`src/rtl/seg_capture_if.sv`:
```
// Pin-side bundle of the seven-segment capture block: strobes/segments in,
// recovered digits, flags and pulses out.
interface seg_capture_if;
  logic [3:0]  an;
  logic [6:0]  seg;
  logic [15:0] digits;
  logic [3:0]  valid;
  logic        frame_done;
  logic        err;

  // master drives the display pins and observes results; slave is the capture block
  modport master (output an, seg, input digits, valid, frame_done, err);
  modport slave  (input an, seg, output digits, valid, frame_done, err);
endinterface

```
`src/rtl/seg_capture.sv`:
```
// Recovers four BCD digits from a multiplexed active-low seven-segment display.
// Optional idle timeout is compiled in with SEG_CAPTURE_TIMEOUT_EN.
module seg_capture #(
  parameter int          SETTLE  = 16,
  parameter logic [31:0] TIMEOUT = 32'h0010_0000
) (
  input  logic              clk,
  input  logic              rst_n,
  seg_capture_if.slave      bus,
  output logic [1:0]        fsm_state
);

  typedef enum logic [1:0] {
    ST_IDLE   = 2'd0,
    ST_SETTLE = 2'd1,
    ST_HOLD   = 2'd2
  } state_t;

  localparam logic [15:0] SETTLE_LAST = 16'(SETTLE - 2);

  state_t      state;
  logic [3:0]  an_m, an_s, an_ref;
  logic [6:0]  seg_m, seg_s, seg_ref;
  logic [15:0] cnt;
  logic [3:0]  mask;
  logic        mh_q;
  logic [15:0] digits_q;
  logic [3:0]  valid_q;
  logic        frame_done_q;
  logic        err_q;

  logic [3:0]  an_low;
  logic        one_hot;
  logic        multi_hot;
  logic        idle_pins;
  logic        unchanged;
  logic        take_sample;
  logic [1:0]  sel;
  logic [3:0]  sel_bit;
  logic [3:0]  mask_next;
  logic [3:0]  dec_nib;
  logic        dec_ok;
  logic        dec_blank;

  // Synchronisers reset to the "all dark" pattern so reset never looks like a strobe
  always_ff @(posedge clk or negedge rst_n) begin
    if (!rst_n) begin
      an_m  <= 4'hF;
      an_s  <= 4'hF;
      seg_m <= 7'h7F;
      seg_s <= 7'h7F;
    end else begin
      an_m  <= bus.an;
      an_s  <= an_m;
      seg_m <= bus.seg;
      seg_s <= seg_m;
    end
  end

  always_comb begin
    an_low    = ~an_s;
    one_hot   = (an_low != 4'h0) && ((an_low & (an_low - 4'd1)) == 4'h0);
    multi_hot = (an_low & (an_low - 4'd1)) != 4'h0;
    idle_pins = (an_s == 4'hF);
    unchanged = (an_s == an_ref) && (seg_s == seg_ref);
    take_sample = (state == ST_SETTLE) && !multi_hot && !idle_pins &&
                  unchanged && (cnt == SETTLE_LAST);
  end

  // an_ref is always one-hot-low while settling, so this picks the sampled digit
  always_comb begin
    sel = 2'd0;
    case (an_ref)
      4'b1110: sel = 2'd0;
      4'b1101: sel = 2'd1;
      4'b1011: sel = 2'd2;
      4'b0111: sel = 2'd3;
      default: sel = 2'd0;
    endcase
    sel_bit   = 4'b0001 << sel;
    mask_next = mask | sel_bit;
  end

  always_comb begin
    dec_nib   = 4'hF;
    dec_ok    = 1'b0;
    dec_blank = 1'b0;
    case (seg_s)
      7'h40: begin dec_nib = 4'd0; dec_ok = 1'b1; end
      7'h79: begin dec_nib = 4'd1; dec_ok = 1'b1; end
      7'h24: begin dec_nib = 4'd2; dec_ok = 1'b1; end
      7'h30: begin dec_nib = 4'd3; dec_ok = 1'b1; end
      7'h19: begin dec_nib = 4'd4; dec_ok = 1'b1; end
      7'h12: begin dec_nib = 4'd5; dec_ok = 1'b1; end
      7'h02: begin dec_nib = 4'd6; dec_ok = 1'b1; end
      7'h78: begin dec_nib = 4'd7; dec_ok = 1'b1; end
      7'h00: begin dec_nib = 4'd8; dec_ok = 1'b1; end
      7'h10: begin dec_nib = 4'd9; dec_ok = 1'b1; end
      7'h7F: dec_blank = 1'b1;
      default: ;
    endcase
  end

`ifdef SEG_CAPTURE_TIMEOUT_EN
  logic [31:0] idle_cnt;
`endif

  always_ff @(posedge clk or negedge rst_n) begin
    if (!rst_n) begin
      state        <= ST_IDLE;
      an_ref       <= 4'hF;
      seg_ref      <= 7'h7F;
      cnt          <= 16'h0;
      mask         <= 4'h0;
      mh_q         <= 1'b0;
      digits_q     <= 16'hFFFF;
      valid_q      <= 4'h0;
      frame_done_q <= 1'b0;
      err_q        <= 1'b0;
`ifdef SEG_CAPTURE_TIMEOUT_EN
      idle_cnt     <= 32'h0;
`endif
    end else begin
      frame_done_q <= 1'b0;
      err_q        <= 1'b0;
      mh_q         <= multi_hot;
      if (multi_hot) begin
        // only the leading edge of a multi-hot episode is reported
        state <= ST_IDLE;
        cnt   <= 16'h0;
        if (!mh_q) err_q <= 1'b1;
      end else begin
        case (state)
          ST_IDLE: begin
            if (one_hot) begin
              state   <= ST_SETTLE;
              cnt     <= 16'h0;
              an_ref  <= an_s;
              seg_ref <= seg_s;
            end
          end
          ST_SETTLE: begin
            if (idle_pins) begin
              state <= ST_IDLE;
              cnt   <= 16'h0;
            end else if (!unchanged) begin
              cnt     <= 16'h0;
              an_ref  <= an_s;
              seg_ref <= seg_s;
            end else if (take_sample) begin
              state <= ST_HOLD;
              digits_q[{sel, 2'b00} +: 4] <= dec_nib;
              valid_q[sel] <= dec_ok;
              if (!dec_ok && !dec_blank) err_q <= 1'b1;
              if (mask_next == 4'hF) begin
                frame_done_q <= 1'b1;
                mask         <= 4'h0;
              end else begin
                mask <= mask_next;
              end
            end else if (cnt != 16'hFFFF) begin
              cnt <= cnt + 16'd1;
            end
          end
          ST_HOLD: begin
            if (idle_pins) begin
              state <= ST_IDLE;
            end else if (an_s != an_ref) begin
              state   <= ST_SETTLE;
              cnt     <= 16'h0;
              an_ref  <= an_s;
              seg_ref <= seg_s;
            end
          end
          default: state <= ST_IDLE;
        endcase
      end
`ifdef SEG_CAPTURE_TIMEOUT_EN
      // Timeout never coincides with a sample, so it cannot fight the writes above
      if (take_sample) begin
        idle_cnt <= 32'h0;
      end else if (idle_cnt != TIMEOUT) begin
        idle_cnt <= idle_cnt + 32'd1;
        if (idle_cnt + 32'd1 == TIMEOUT) begin
          valid_q <= 4'h0;
          mask    <= 4'h0;
          err_q   <= 1'b1;
        end
      end
`endif
    end
  end

  assign bus.digits     = digits_q;
  assign bus.valid      = valid_q;
  assign bus.frame_done = frame_done_q;
  assign bus.err        = err_q;
  assign fsm_state      = state;

endmodule

```
`src/flat_wrapper.sv`:
```
// flat-port wrapper written by rule: the top's interface ports become plain ports
module seg_capture_flat 
#(
  parameter int          SETTLE  = 16,
  parameter logic [31:0] TIMEOUT = 32'h0010_0000
)
  (clk, rst_n, fsm_state, bus_an, bus_seg, bus_digits, bus_valid, bus_frame_done, bus_err);
  seg_capture_if bus_i ();
  input  logic clk;
  input  logic rst_n;
  output logic [1:0] fsm_state;
  input wire logic [$bits(bus_i.an)-1:0] bus_an;
  input wire logic [$bits(bus_i.seg)-1:0] bus_seg;
  output wire logic [$bits(bus_i.digits)-1:0] bus_digits;
  output wire logic [$bits(bus_i.valid)-1:0] bus_valid;
  output wire logic [$bits(bus_i.frame_done)-1:0] bus_frame_done;
  output wire logic [$bits(bus_i.err)-1:0] bus_err;
  assign bus_i.an = bus_an;
  assign bus_i.seg = bus_seg;
  assign bus_digits = bus_i.digits;
  assign bus_valid = bus_i.valid;
  assign bus_frame_done = bus_i.frame_done;
  assign bus_err = bus_i.err;
  seg_capture #(.SETTLE(SETTLE), .TIMEOUT(TIMEOUT)) u_core (.clk(clk), .rst_n(rst_n), .bus(bus_i), .fsm_state(fsm_state));
endmodule
```
`config.mk`:
```
export PLATFORM = ihp-sg13g2
export DESIGN_NAME = seg_capture_flat
export DESIGN_NICKNAME = d
export VERILOG_FILES = /design/src/rtl/seg_capture_if.sv /design/src/rtl/seg_capture.sv /design/src/flat_wrapper.sv
export SDC_FILE = /design/constraint.sdc
export NUM_CORES = 1
export LEC_CHECK = 0
export ABC_AREA = 1
export BUFFER_PORTS_ARGS = -buffer_cell sg13g2_buf_2
export CORE_ASPECT_RATIO = 0.6
export CORE_UTILIZATION = 58
export DETAILED_ROUTE_END_ITERATION = 16
export PLACE_DENSITY = 0.8
export SETUP_SLACK_MARGIN = 0.3
export SYNTH_ARGS = -nofsm -noshare
export SYNTH_HDL_FRONTEND = slang
export SYNTH_SLANG_ARGS = --single-unit
```
`constraint.sdc`:
```
create_clock -name clk -period 1.8 [get_ports clk]
set_input_delay 0 -clock clk [delete_from_list [all_inputs] [get_ports clk]]
set_output_delay 0 -clock clk [all_outputs]
set_load 0.01 [all_outputs]
```
==> results.yml, run 1 <==
status:
  status: "finished with violations"
  violations: "fanout limit, setup timing"
synthesis:
  ys_top_cells_by_area: "dfrbpq_1 57%, nand2_1 8.1%, inv_1 6.5%, o21ai_1 4.5%, nand2_2 3.9%"
  yosysSeqAreaShare: 0.571
  avgSynthCellArea_um2: 15.9
  synth_ff_type: "dfrbpq_1"
  yosysTopAreaCell: "dfrbpq_1"
  synthCells: 420
  synth.distinct_cells: 27
  yosysMostFrequentCell: "inv_1"
  ys_ff_latch: 78
  synthesis.area_um2: 6690
  synth_warnings: 1
  syn-num-nets: 433
  synth_commonest_cells: "80 x inv_1, 78 x dfrbpq_1, 75 x nand2_1"
  synth_top_area_share: 0.571
layout:
  post-route-util: 0.810
  syn2layout_area_growth_pct: 32.9
  drive_above_1_share: 0.329
  fillers: 391
  num_antenna_cells: 0
  finalNetCount: 598
  final_cells: 598
power_and_ir_drop:
  p_sw_frac: 0.173
  powerDensity_nw_per_um2: 446
  clkPwrFrac: 0.312
  seqPwrFrac: 0.619
  p_total_mw: 3.97
  comb_power_share: 0.069
  switchingPower_uw: 685
  ir_worst_vdd_mv: 13.7
  p_leak_nw: 205
  p_int_mw: 3.28
routing:
  viasPerCell: 6.15
  num_vias: 3680
  ant_nets: 0
  routed-wl-metal3_um: 6380
  wl_per_cell_um: 25.4
  drc_errors: 0
  wl_metal4_um: 1340
  wirelength_metal2_um: 7420
  drt_iter0_markers: 256
  drtPass1Iterations: 5
  wl_um: 15200
timing:
  setup_tns_ns: -0.459
  finalHoldViolations: 0
  slew_violations: 0
  rsz0062_at_grt: "true"
  tightest_slew_ns: 0.307
  fin_crit_sh: 1.04
  maxSlewHeadroom: 0.877
  drv_fanout: 1
  fin_crit_ns: 1.86
  setup_viol: 16
  layout_setup_ws_ns: -0.0635
  clock_skew_ns: 0.00829
  fmax_ghz: 0.537
placed_design:
  place.gp.congestion: 0.493
  placed_cells: 478
  dpl.hpwl_um: 8710
  port_buffers: 36
clock_tree:
  cts_tree: "built"
  root_buffer: "buf_4"
  htree_levels: 4
  clock-sinks: 78
  clk_latency_ns: 0.34
  cts_made_buffers: 17
  cts_max_path_buffers: 2
  clkTransAtPathRegs_ns: 0.04
job:
  maxCapViolCount: 0
setup_path:
  critPathMaxFanout: 3
  worst_r2r_path_depth: 20
  critPathRequiredTime_ns: 2.02
  cp_top_family: "buffers and inverters"
  rrSetupSlack_ns: -0.06
  critical_path.max_stage_delay_ns: 0.21
  critPathCaptureType: "flip-flop"
  crit_end: "u_core.cnt[8]$_DFFE_PN0P_"
  cp-start-kind: "flip-flop"
  cpMaxStageDelayCell: "dfrbpq_2"
  critPathLaunch: "u_core.cnt[0]$_DFFE_PN0P_"
  crit_top_cell: "buf_1"
  crit_arrival_ns: 2.08
  reg2reg_from: "u_core.cnt[0]$_DFFE_PN0P_"
  cp.depth: 20
  criticalPathCategory: "flip-flop to flip-flop"
  timing.rr.end: "u_core.cnt[8]$_DFFE_PN0P_"
  worst-path-buf-inv: 13
  cp_cell_sequence: "nand2_2 -> nor3_2 -> nand4_1 -> buf_1 -> buf_1 -> buf_1 -> buf_1 -> buf_1 -> buf_1 -> buf_1 -> buf_1 -> buf_1 -> buf_2 -> buf_8 -> buf_8 -> nor2_2 -> inv_2 -> nand2_2 -> nand3_1 -> nand2_2"
floorplan:
  core_um2: 11000
  rows: 21
  io_pins: 37
  start_util: 0.610
  die-width_um: 174
  tapCellCount: 0
  die_h_um: 118
  dieArea_um2: 20500
worst_hold_path:
  worstHoldPathType: "primary input to flip-flop"
global_route:
  grt_pass1_vias: 3548
  grt_pass1_wl_um: 21600
  grt_max_degree: 17
  antenna_found_initial: 0
  overflow: 0
  grtUsageTotal: 0.0913
==> per-stage QoR <==
| stage | hold WS (ns) | worst slack (ns) | instance area (µm²) |
|---|---|---|---|
| 6_report | 0.131 | -0.0635 | 8890 |
| 5_1_grt | 0.0963 | -0.136 | 8890 |
| 3_5_place_dp | 0.108 | 0.0946 | 7170 |
| 2_1_floorplan | 0.0508 | 0.203 | 6690 |
| 3_3_place_gp | 0.108 | 0.180 | 7170 |
| 4_1_cts | 0.116 | 0.214 | 8420 |
==> power groups by stage <==
stage	registers, mW	logic [mW]	clock network (mW)
floorplan	2.46	0.111	0
global placement	2.47	0.178	0
detailed placement	2.47	0.183	0
CTS	2.44	0.218	1.24
global route	2.46	0.300	1.33
finish	2.46	0.275	1.24
==> cell usage in the layout, fill, tap and decap left out <==
cell,instances
nand2_2,57
and3_1,3
xnor2_1,7
nor2_2,12
dfrbpq_1,62
nor3_1,8
buf_2,50
a21oi_2,6
nor2_1,13
nor2b_1,3
dfrbpq_2,16
a221oi_1,3
inv_2,14
inv_1,68
o21ai_1,33
a22oi_1,1
buf_4,2
nor4_2,7
nand3_1,23
nand2_1,42
nand4_1,11
buf_1,93
buf_8,23
and2_1,1
xor2_1,5
dlygate4sd3_1,12
inv_4,2
a21oi_1,6
nor4_1,2
nand2b_1,4
nor3_2,8
a21o_1,1
==> repair_timing <==
action	CTS	global route
endpoints found under the hold margin	14	0
hold buffers	12	0
gates resized for setup	39	78
endpoints found under the setup margin	42	53
setup buffers	55	21
pin swaps	16	28
==> tightest hold or removal path: cells and delay by family <==
family	cells	cell delay, ns
buffers and inverters	3	0.43
==> layout make-up <==
class,instances,area [µm²],share of cell area
clock buffer,30,486,0.0547
timing repair buffer,150,1410,0.159
inverter,82,483,0.0543
multi-input combinational,256,2650,0.298
sequential,78,3850,0.433
clock inverter,2,10.9,0.00122
==> flip-flops by register name, indices dropped and copies added, names as in the netlist <==
signal and flops:
u_core.an_m 4, u_core.an_ref 4, u_core.an_s 4, u_core.bus.digits 16, u_core.bus.err 1, u_core.bus.frame_done 1
u_core.bus.valid 4, u_core.cnt 16, u_core.fsm_state 2, u_core.mask 4, u_core.mh_q 1, u_core.seg_m 7
u_core.seg_ref 7, u_core.seg_s 7
==> logic make-up (layout without fill, tap and decap cells) <==
kind of cell	after synthesis	count (layout)	share of synthesized area
and+or+nand+nor	194	194	0.257
buffers and inverters	86	264	0.0743
DFF	78	78	0.571
AOI/OAI and AO/OA	50	50	0.0719
xor gates and xnor gates	12	12	0.0260
==> routing by layer <==
metal / global-route usage / share of wire
Metal2: 0.223 / 0.49
Metal3: 0.149 / 0.42
Metal4: 0.00361 / 0.088
Metal5: 0 / 0.0030
==> worst min-delay path by stage <==
stage	startpoint	to	slack, ns	depth (start not counted)
after detailed placement	bus_seg[5]	u_core.seg_m[5]$_DFF_PN1_	0.11	2
final	bus_seg[3]	u_core.seg_m[3]$_DFF_PN1_	0.13	3
after CTS	bus_seg[3]	u_core.seg_m[3]$_DFF_PN1_	0.12	3
after global routing	bus_an[0]	u_core.an_m[0]$_DFF_PN1_	0.1	3
after floorplan	bus_an[0]	u_core.an_m[0]$_DFF_PN1_	0.05	1
after global placement	bus_seg[0]	u_core.seg_m[0]$_DFF_PN1_	0.11	2
(Power assumes the default switching activity.)
==> run 2, diff against run 1 <==
Settings changed: ABC_AREA 1 to 0.
==> run 2 against run 1 <==
  * Critical path type unchanged
  * The flow finishes with violations (fanout limit)
  * Power shrank 2.9%
  * Largest power group unchanged
  * Clock power is 10% lower
  * Die area hardly changed
  * Highest routed layer is now Metal4
==> results.yml, run 2 <==
placed_design:
  dpl.hpwl_um: 8240
  place_ws_ns: 0.197
  place.gp.congestion: 0.501
  port_buffers: 36
layout:
  drive_above_1_share: 0.211
  fillers: 445
  finalNetCount: 472
  syn2layout_area_growth_pct: 19.3
  final_cell_mix: "67 x dfrbpq_1, 46 x inv_1, 41 x buf_2"
  num_antenna_cells: 0
  final_common_cell: "dfrbpq_1"
synthesis:
  ys_ff_latch: 78
  synth.distinct_cells: 32
  yosysMostFrequentCell: "dfrbpq_1"
  synth_ff_type: "dfrbpq_1"
  yosysTopAreaCell: "dfrbpq_1"
  synth_top_area_share: 0.571
  synth_warnings: 1
  synthCells: 354
  yosysSeqAreaShare: 0.571
  syn-num-nets: 367
  synth_commonest_cells: "78 x dfrbpq_1, 44 x inv_1, 30 x mux2_1"
  avgSynthCellArea_um2: 18.9
  synthesis.area_um2: 6700
  ys_top_cells_by_area: "dfrbpq_1 57%, mux2_1 8.1%, inv_1 3.6%, o21ai_1 2.8%, xor2_1 2.8%"
routing:
  ant_nets: 0
  drc_errors: 0
  wl_per_cell_um: 24.9
  drtPass1Iterations: 4
  viasPerCell: 6.15
  drt_iter0_markers: 143
  num_vias: 2822
  wl_um: 11400
setup_path:
  critPathMaxFanout: 5
  criticalPathCategory: "flip-flop to flip-flop"
  critPathRequiredTime_ns: 2.02
  crit_arrival_ns: 1.66
  cp-start-kind: "flip-flop"
  critPathCaptureType: "flip-flop"
clock_tree:
  clk_latency_ns: 0.34
  cts_made_buffers: 17
  root_buffer: "buf_4"
  clkTransAtPathRegs_ns: 0.03
  cts_max_path_buffers: 2
  htree_levels: 4
  cts_tree: "built"
  clock-sinks: 78
timing:
  finalHoldViolations: 0
  fin_crit_sh: 0.804
  layout_setup_ws_ns: 0.353
  fmax_ghz: 0.691
  rsz0062_at_grt: "true"
  tightest_slew_ns: 0.361
  setup_viol: 0
  clock_skew_ns: 0.00676
  maxSlewHeadroom: 0.856
  setup_tns_ns: 0
  slew_violations: 0
  fin_crit_ns: 1.45
  drv_fanout: 1
power_and_ir_drop:
  powerDensity_nw_per_um2: 483
  p_leak_nw: 247
  ir_worst_vdd_mv: 10.3
floorplan:
  die-width_um: 174
  tapCellCount: 0
  start_util: 0.610
  dieArea_um2: 20500
  io_pins: 37
  rows: 21
  die_h_um: 118
  core_um2: 11000
global_route:
  grt_max_degree: 17
  grtUsageTotal: 0.0783
  overflow: 0
  antenna_found_initial: 0
  grt_pass1_vias: 2951
  grt_pass1_wl_um: 18400
status:
  status: "finished with violations"
  violations: "fanout limit"
worst_hold_path:
  worstHoldPathType: "primary input to flip-flop"
job:
  maxCapViolCount: 0
-- run 2: cell count changes after synthesis, sizes merged, moves of 9 or more --
cell   delta
or2      +12
o21ai    -12
nor2     -11
nand2    -75
a21o      +9
mux2     +30
buf       +9
nand3    -15
inv      -38
-- run 2: cell type report --
cell class,instances,area [µm²],area share
clock inverters,2,10.9,0.00136
repair buffers,99,994,0.125
flip-flops and latches,78,3840,0.481
inverters,44,240,0.0300
multi-input cells,219,2510,0.314
clock buffers,17,392,0.0491
-- run 2: logic make-up (layout without fill, tap and decap cells) --
family	Yosys count	in the layout	synth area share
buffers and inverters	57	162	0.0623
multiplexers	30	30	0.0813
flip-flops	78	78	0.571
XOR/XNOR	13	13	0.0282
AO/OA/AOI/OAI	60	60	0.0908
AND/OR/NAND/NOR	116	116	0.167
-- run 2: critical path, stage by stage (launching register included) --
cell and delay (ns):
dfrbpq_2 0.20, buf_4 0.08, xor2_1 0.11, a221oi_1 0.33
buf_2 0.18, nor2_2 0.06, buf_8 0.09, a21o_2 0.16
a21o_1 0.12
-- run 2: repair_timing --
item	in CTS	in global routing
pin swaps	4	10
setup endpoints to repair	28	51
gates resized for setup	9	23
hold buffers	12	0
setup buffers	8	15
hold endpoints to repair	14	0
-- run 2: final timing paths --
kind	slack [ns]	end	cells past startpoint	startpoint
worst max-delay path	0.35	u_core.cnt[5]$_DFFE_PN0P_	8	u_core.an_s[3]$_DFF_PN1_
worst max register to register	0.35	u_core.cnt[5]$_DFFE_PN0P_	8	u_core.an_s[3]$_DFF_PN1_
max in group asynchronous	1.03	u_core.an_ref[3]$_DFFE_PN1P_	4	rst_n
worst min register to register	0.19	u_core.seg_s[5]$_DFF_PN1_	0	u_core.seg_m[5]$_DFF_PN1_
min in group asynchronous	0.23	u_core.an_s[2]$_DFF_PN1_	2	rst_n
worst min-delay path	0.13	u_core.seg_m[2]$_DFF_PN1_	3	bus_seg[2]
-- run 2: metrics by stage --
stage                     std cells  total power [mW]  area [µm²]  utilization  hold slack, ns
final                           459              3.85        7990        0.728           0.134
after global routing            459              3.98        7990        0.728           0.110
after CTS                       444              3.85        7770        0.708           0.117
after detailed placement        405              2.71        7060        0.644           0.109
after global placement          405              2.70        7060        0.644           0.107
after floorplan                 354              2.65        6700            -          0.0508
-- run 2: per-layer routing --
| metal | GRT usage | wire length, µm | vias to the layer above | part of all wire |
|---|---|---|---|---|
| Metal5 | 0 | 0 | - | 0 |
| Metal4 | 0 | 259 | 0 | 0.023 |
| Metal3 | 0.143 | 5780 | 54 | 0.51 |
| Metal2 | 0.173 | 5370 | 1291 | 0.47 |
| Metal1 | - | - | 1477 | - |
-- run 2: power breakdown --
group | switching, mW | total, mW | internal [mW]
registers | 0.0402 | 2.47 | 2.43
logic | 0.145 | 0.274 | 0.129
clock network | 0.438 | 1.11 | 0.673
total | 0.623 | 3.85 | 3.23
==> run 3, diff against run 2 <==
Clock period 1.8 ns to 1.44 ns, I/O delays scaled along.
==> run 3 against run 2 <==
  * Setup slack worse by 0.32 ns
  * Highest routed layer is now Metal5
  * Flip-flop and latch count is the same
  * The flow still finishes with violations (fanout limit)
  * Core utilization grew 4.5 points
  * Critical path type unchanged
  * Largest cell class unchanged
==> results.yml, run 3 (synthesized netlist as in run 2, its figures left out) <==
power_and_ir_drop:
  seqPwrFrac: 0.635
  ir_worst_vdd_mv: 8.18
  comb_power_share: 0.078
  p_total_mw: 4.83
  p_leak_nw: 223
  powerDensity_nw_per_um2: 570
  switchingPower_uw: 785
  clkPwrFrac: 0.287
  p_sw_frac: 0.162
  p_int_mw: 4.05
timing:
  slew_violations: 0
  clock_skew_ns: 0.00527
  drv_fanout: 1
  fmax_ghz: 0.712
  rsz0062_at_grt: "true"
  fin_crit_sh: 0.975
  setup_viol: 0
  setup_tns_ns: 0
  fin_crit_ns: 1.40
  finalHoldViolations: 0
  tightest_slew_ns: 0.332
  maxSlewHeadroom: 0.868
  hold_ws_ns: 0.0897
clock_tree:
  htree_levels: 4
  clock-sinks: 78
  cts_tree: "built"
  cts_made_buffers: 17
  clk_latency_ns: 0.33
  root_buffer: "buf_4"
  clkTransAtPathRegs_ns: 0.04
  cts_max_path_buffers: 2
routing:
  drc_errors: 0
  routed-wl-metal3_um: 6130
  wl_metal4_um: 470
  wirelength_metal2_um: 5830
  wl_per_cell_um: 24.8
  num_vias: 3069
  drt_iter0_markers: 151
  drtPass1Iterations: 4
  viasPerCell: 6.13
  wl_um: 12400
  ant_nets: 0
status:
  violations: "fanout limit"
  status: "finished with violations"
layout:
  final_common_cell: "dfrbpq_1"
  post-route-util: 0.773
  syn2layout_area_growth_pct: 26.7
  num_antenna_cells: 0
  drive_above_1_share: 0.269
  finalNetCount: 514
  final_cell_mix: "70 x dfrbpq_1, 62 x buf_1, 55 x buf_2"
global_route:
  grt_pass1_vias: 3136
  grt_max_degree: 17
  antenna_found_initial: 0
  grt_pass1_wl_um: 19700
  grtUsageTotal: 0.0834
  overflow: 0
floorplan:
  tapCellCount: 0
  io_pins: 37
  core_um2: 11000
  rows: 21
  start_util: 0.610
  dieArea_um2: 20500
  die-width_um: 174
  die_h_um: 118
setup_path:
  criticalPathCategory: "flip-flop to flip-flop"
  cp_cell_sequence: "or4_1 -> nor3_2 -> nand4_1 -> nor3_2 -> buf_2 -> nand2_2 -> mux2_1"
  crit_top_cell: "nor3_2"
  critPathRequiredTime_ns: 1.65
  crit_arrival_ns: 1.62
  critical_path.max_stage_delay_ns: 0.23
  critPathMaxFanout: 6
  cp-start-kind: "flip-flop"
  critPathCaptureType: "flip-flop"
  cpMaxStageDelayCell: "or4_1"
job:
  maxCapViolCount: 0
placed_design:
  dpl.hpwl_um: 8660
  port_buffers: 36
  place.gp.congestion: 0.491
worst_hold_path:
  worstHoldPathType: "primary input to async pin"
run 3: cell count changes in the layout (fill, tap and decap cells not counted), sizes merged:
cell         previous run  this run
buf                   104       147
dlygate4sd3            12        11
run 3: worst max-delay path: cells and delay by family, from the launching register on:
family / cells / cell delay (ns)
buffers and inverters: 1 / 0.13
flip-flops: 1 / 0.18
AND/OR/NAND/NOR: 5 / 0.79
multiplexers: 1 / 0.18
run 3: path summary, 6_finish.rpt:
check / start / end / slack, ns / cells past startpoint
max: u_core.cnt[10]$_DFFE_PN0P_ / u_core.bus.digits[15]$_DFFE_PN1P_ / 0.04 / 7
min reg2reg: u_core.an_m[3]$_DFF_PN1_ / u_core.an_s[3]$_DFF_PN1_ / 0.19 / 0
min in group clk: bus_an[1] / u_core.an_m[1]$_DFF_PN1_ / 0.13 / 3
max reg2reg: u_core.cnt[10]$_DFFE_PN0P_ / u_core.bus.digits[15]$_DFFE_PN1P_ / 0.04 / 7
max in group asynchronous: rst_n / u_core.seg_ref[4]$_DFFE_PN1P_ / 1.01 / 3
min: rst_n / u_core.an_ref[1]$_DFFE_PN1P_ / 0.09 / 2
run 3: timing repair:
item,4_1_cts,5_1_grt
hold buffers,11,0
endpoints found under the setup margin,55,55
pin swaps,29,24
hold endpoints to repair,11,0
gates cloned,0,0
setup buffers,28,9
gates resized for setup,35,29
run 3: area by class of cell:
type | count | area, µm²
Multi-Input combinational cell | 219 | 2630
Sequential cell | 78 | 3840
Clock buffer | 17 | 392
Clock inverter | 2 | 10.9
Timing Repair Buffer | 141 | 1370
Inverter | 44 | 241
Fill cell | 424 | 2490
run 3: per-layer routing:
layer	GRT usage	part of all wire	vias up
Metal1	-	-	1558
Metal2	0.192	0.47	1405
Metal3	0.147	0.49	102
Metal4	0	0.038	4
Metal5	0	0.00016	-
run 3: power groups by stage:
stage,clock [mW],sequential [mW],combinational (mW)
2_1_floorplan,0,3.10,0.220
3_3_place_gp,0,3.09,0.304
3_5_place_dp,0,3.09,0.313
4_1_cts,1.42,3.07,0.353
5_1_grt,1.51,3.08,0.413
6_report,1.38,3.07,0.377
run 3: metrics by stage:
step / instances / instance area (µm²) / setup slack, ns
after floorplan: 354 / 6800 / 0.0803
after detailed placement: 434 / 7360 / 0.0135
after global routing: 501 / 8480 / -0.0784
after CTS: 492 / 8280 / 0.0756
after global placement: 434 / 7360 / 0.0257
final: 501 / 8480 / 0.0363
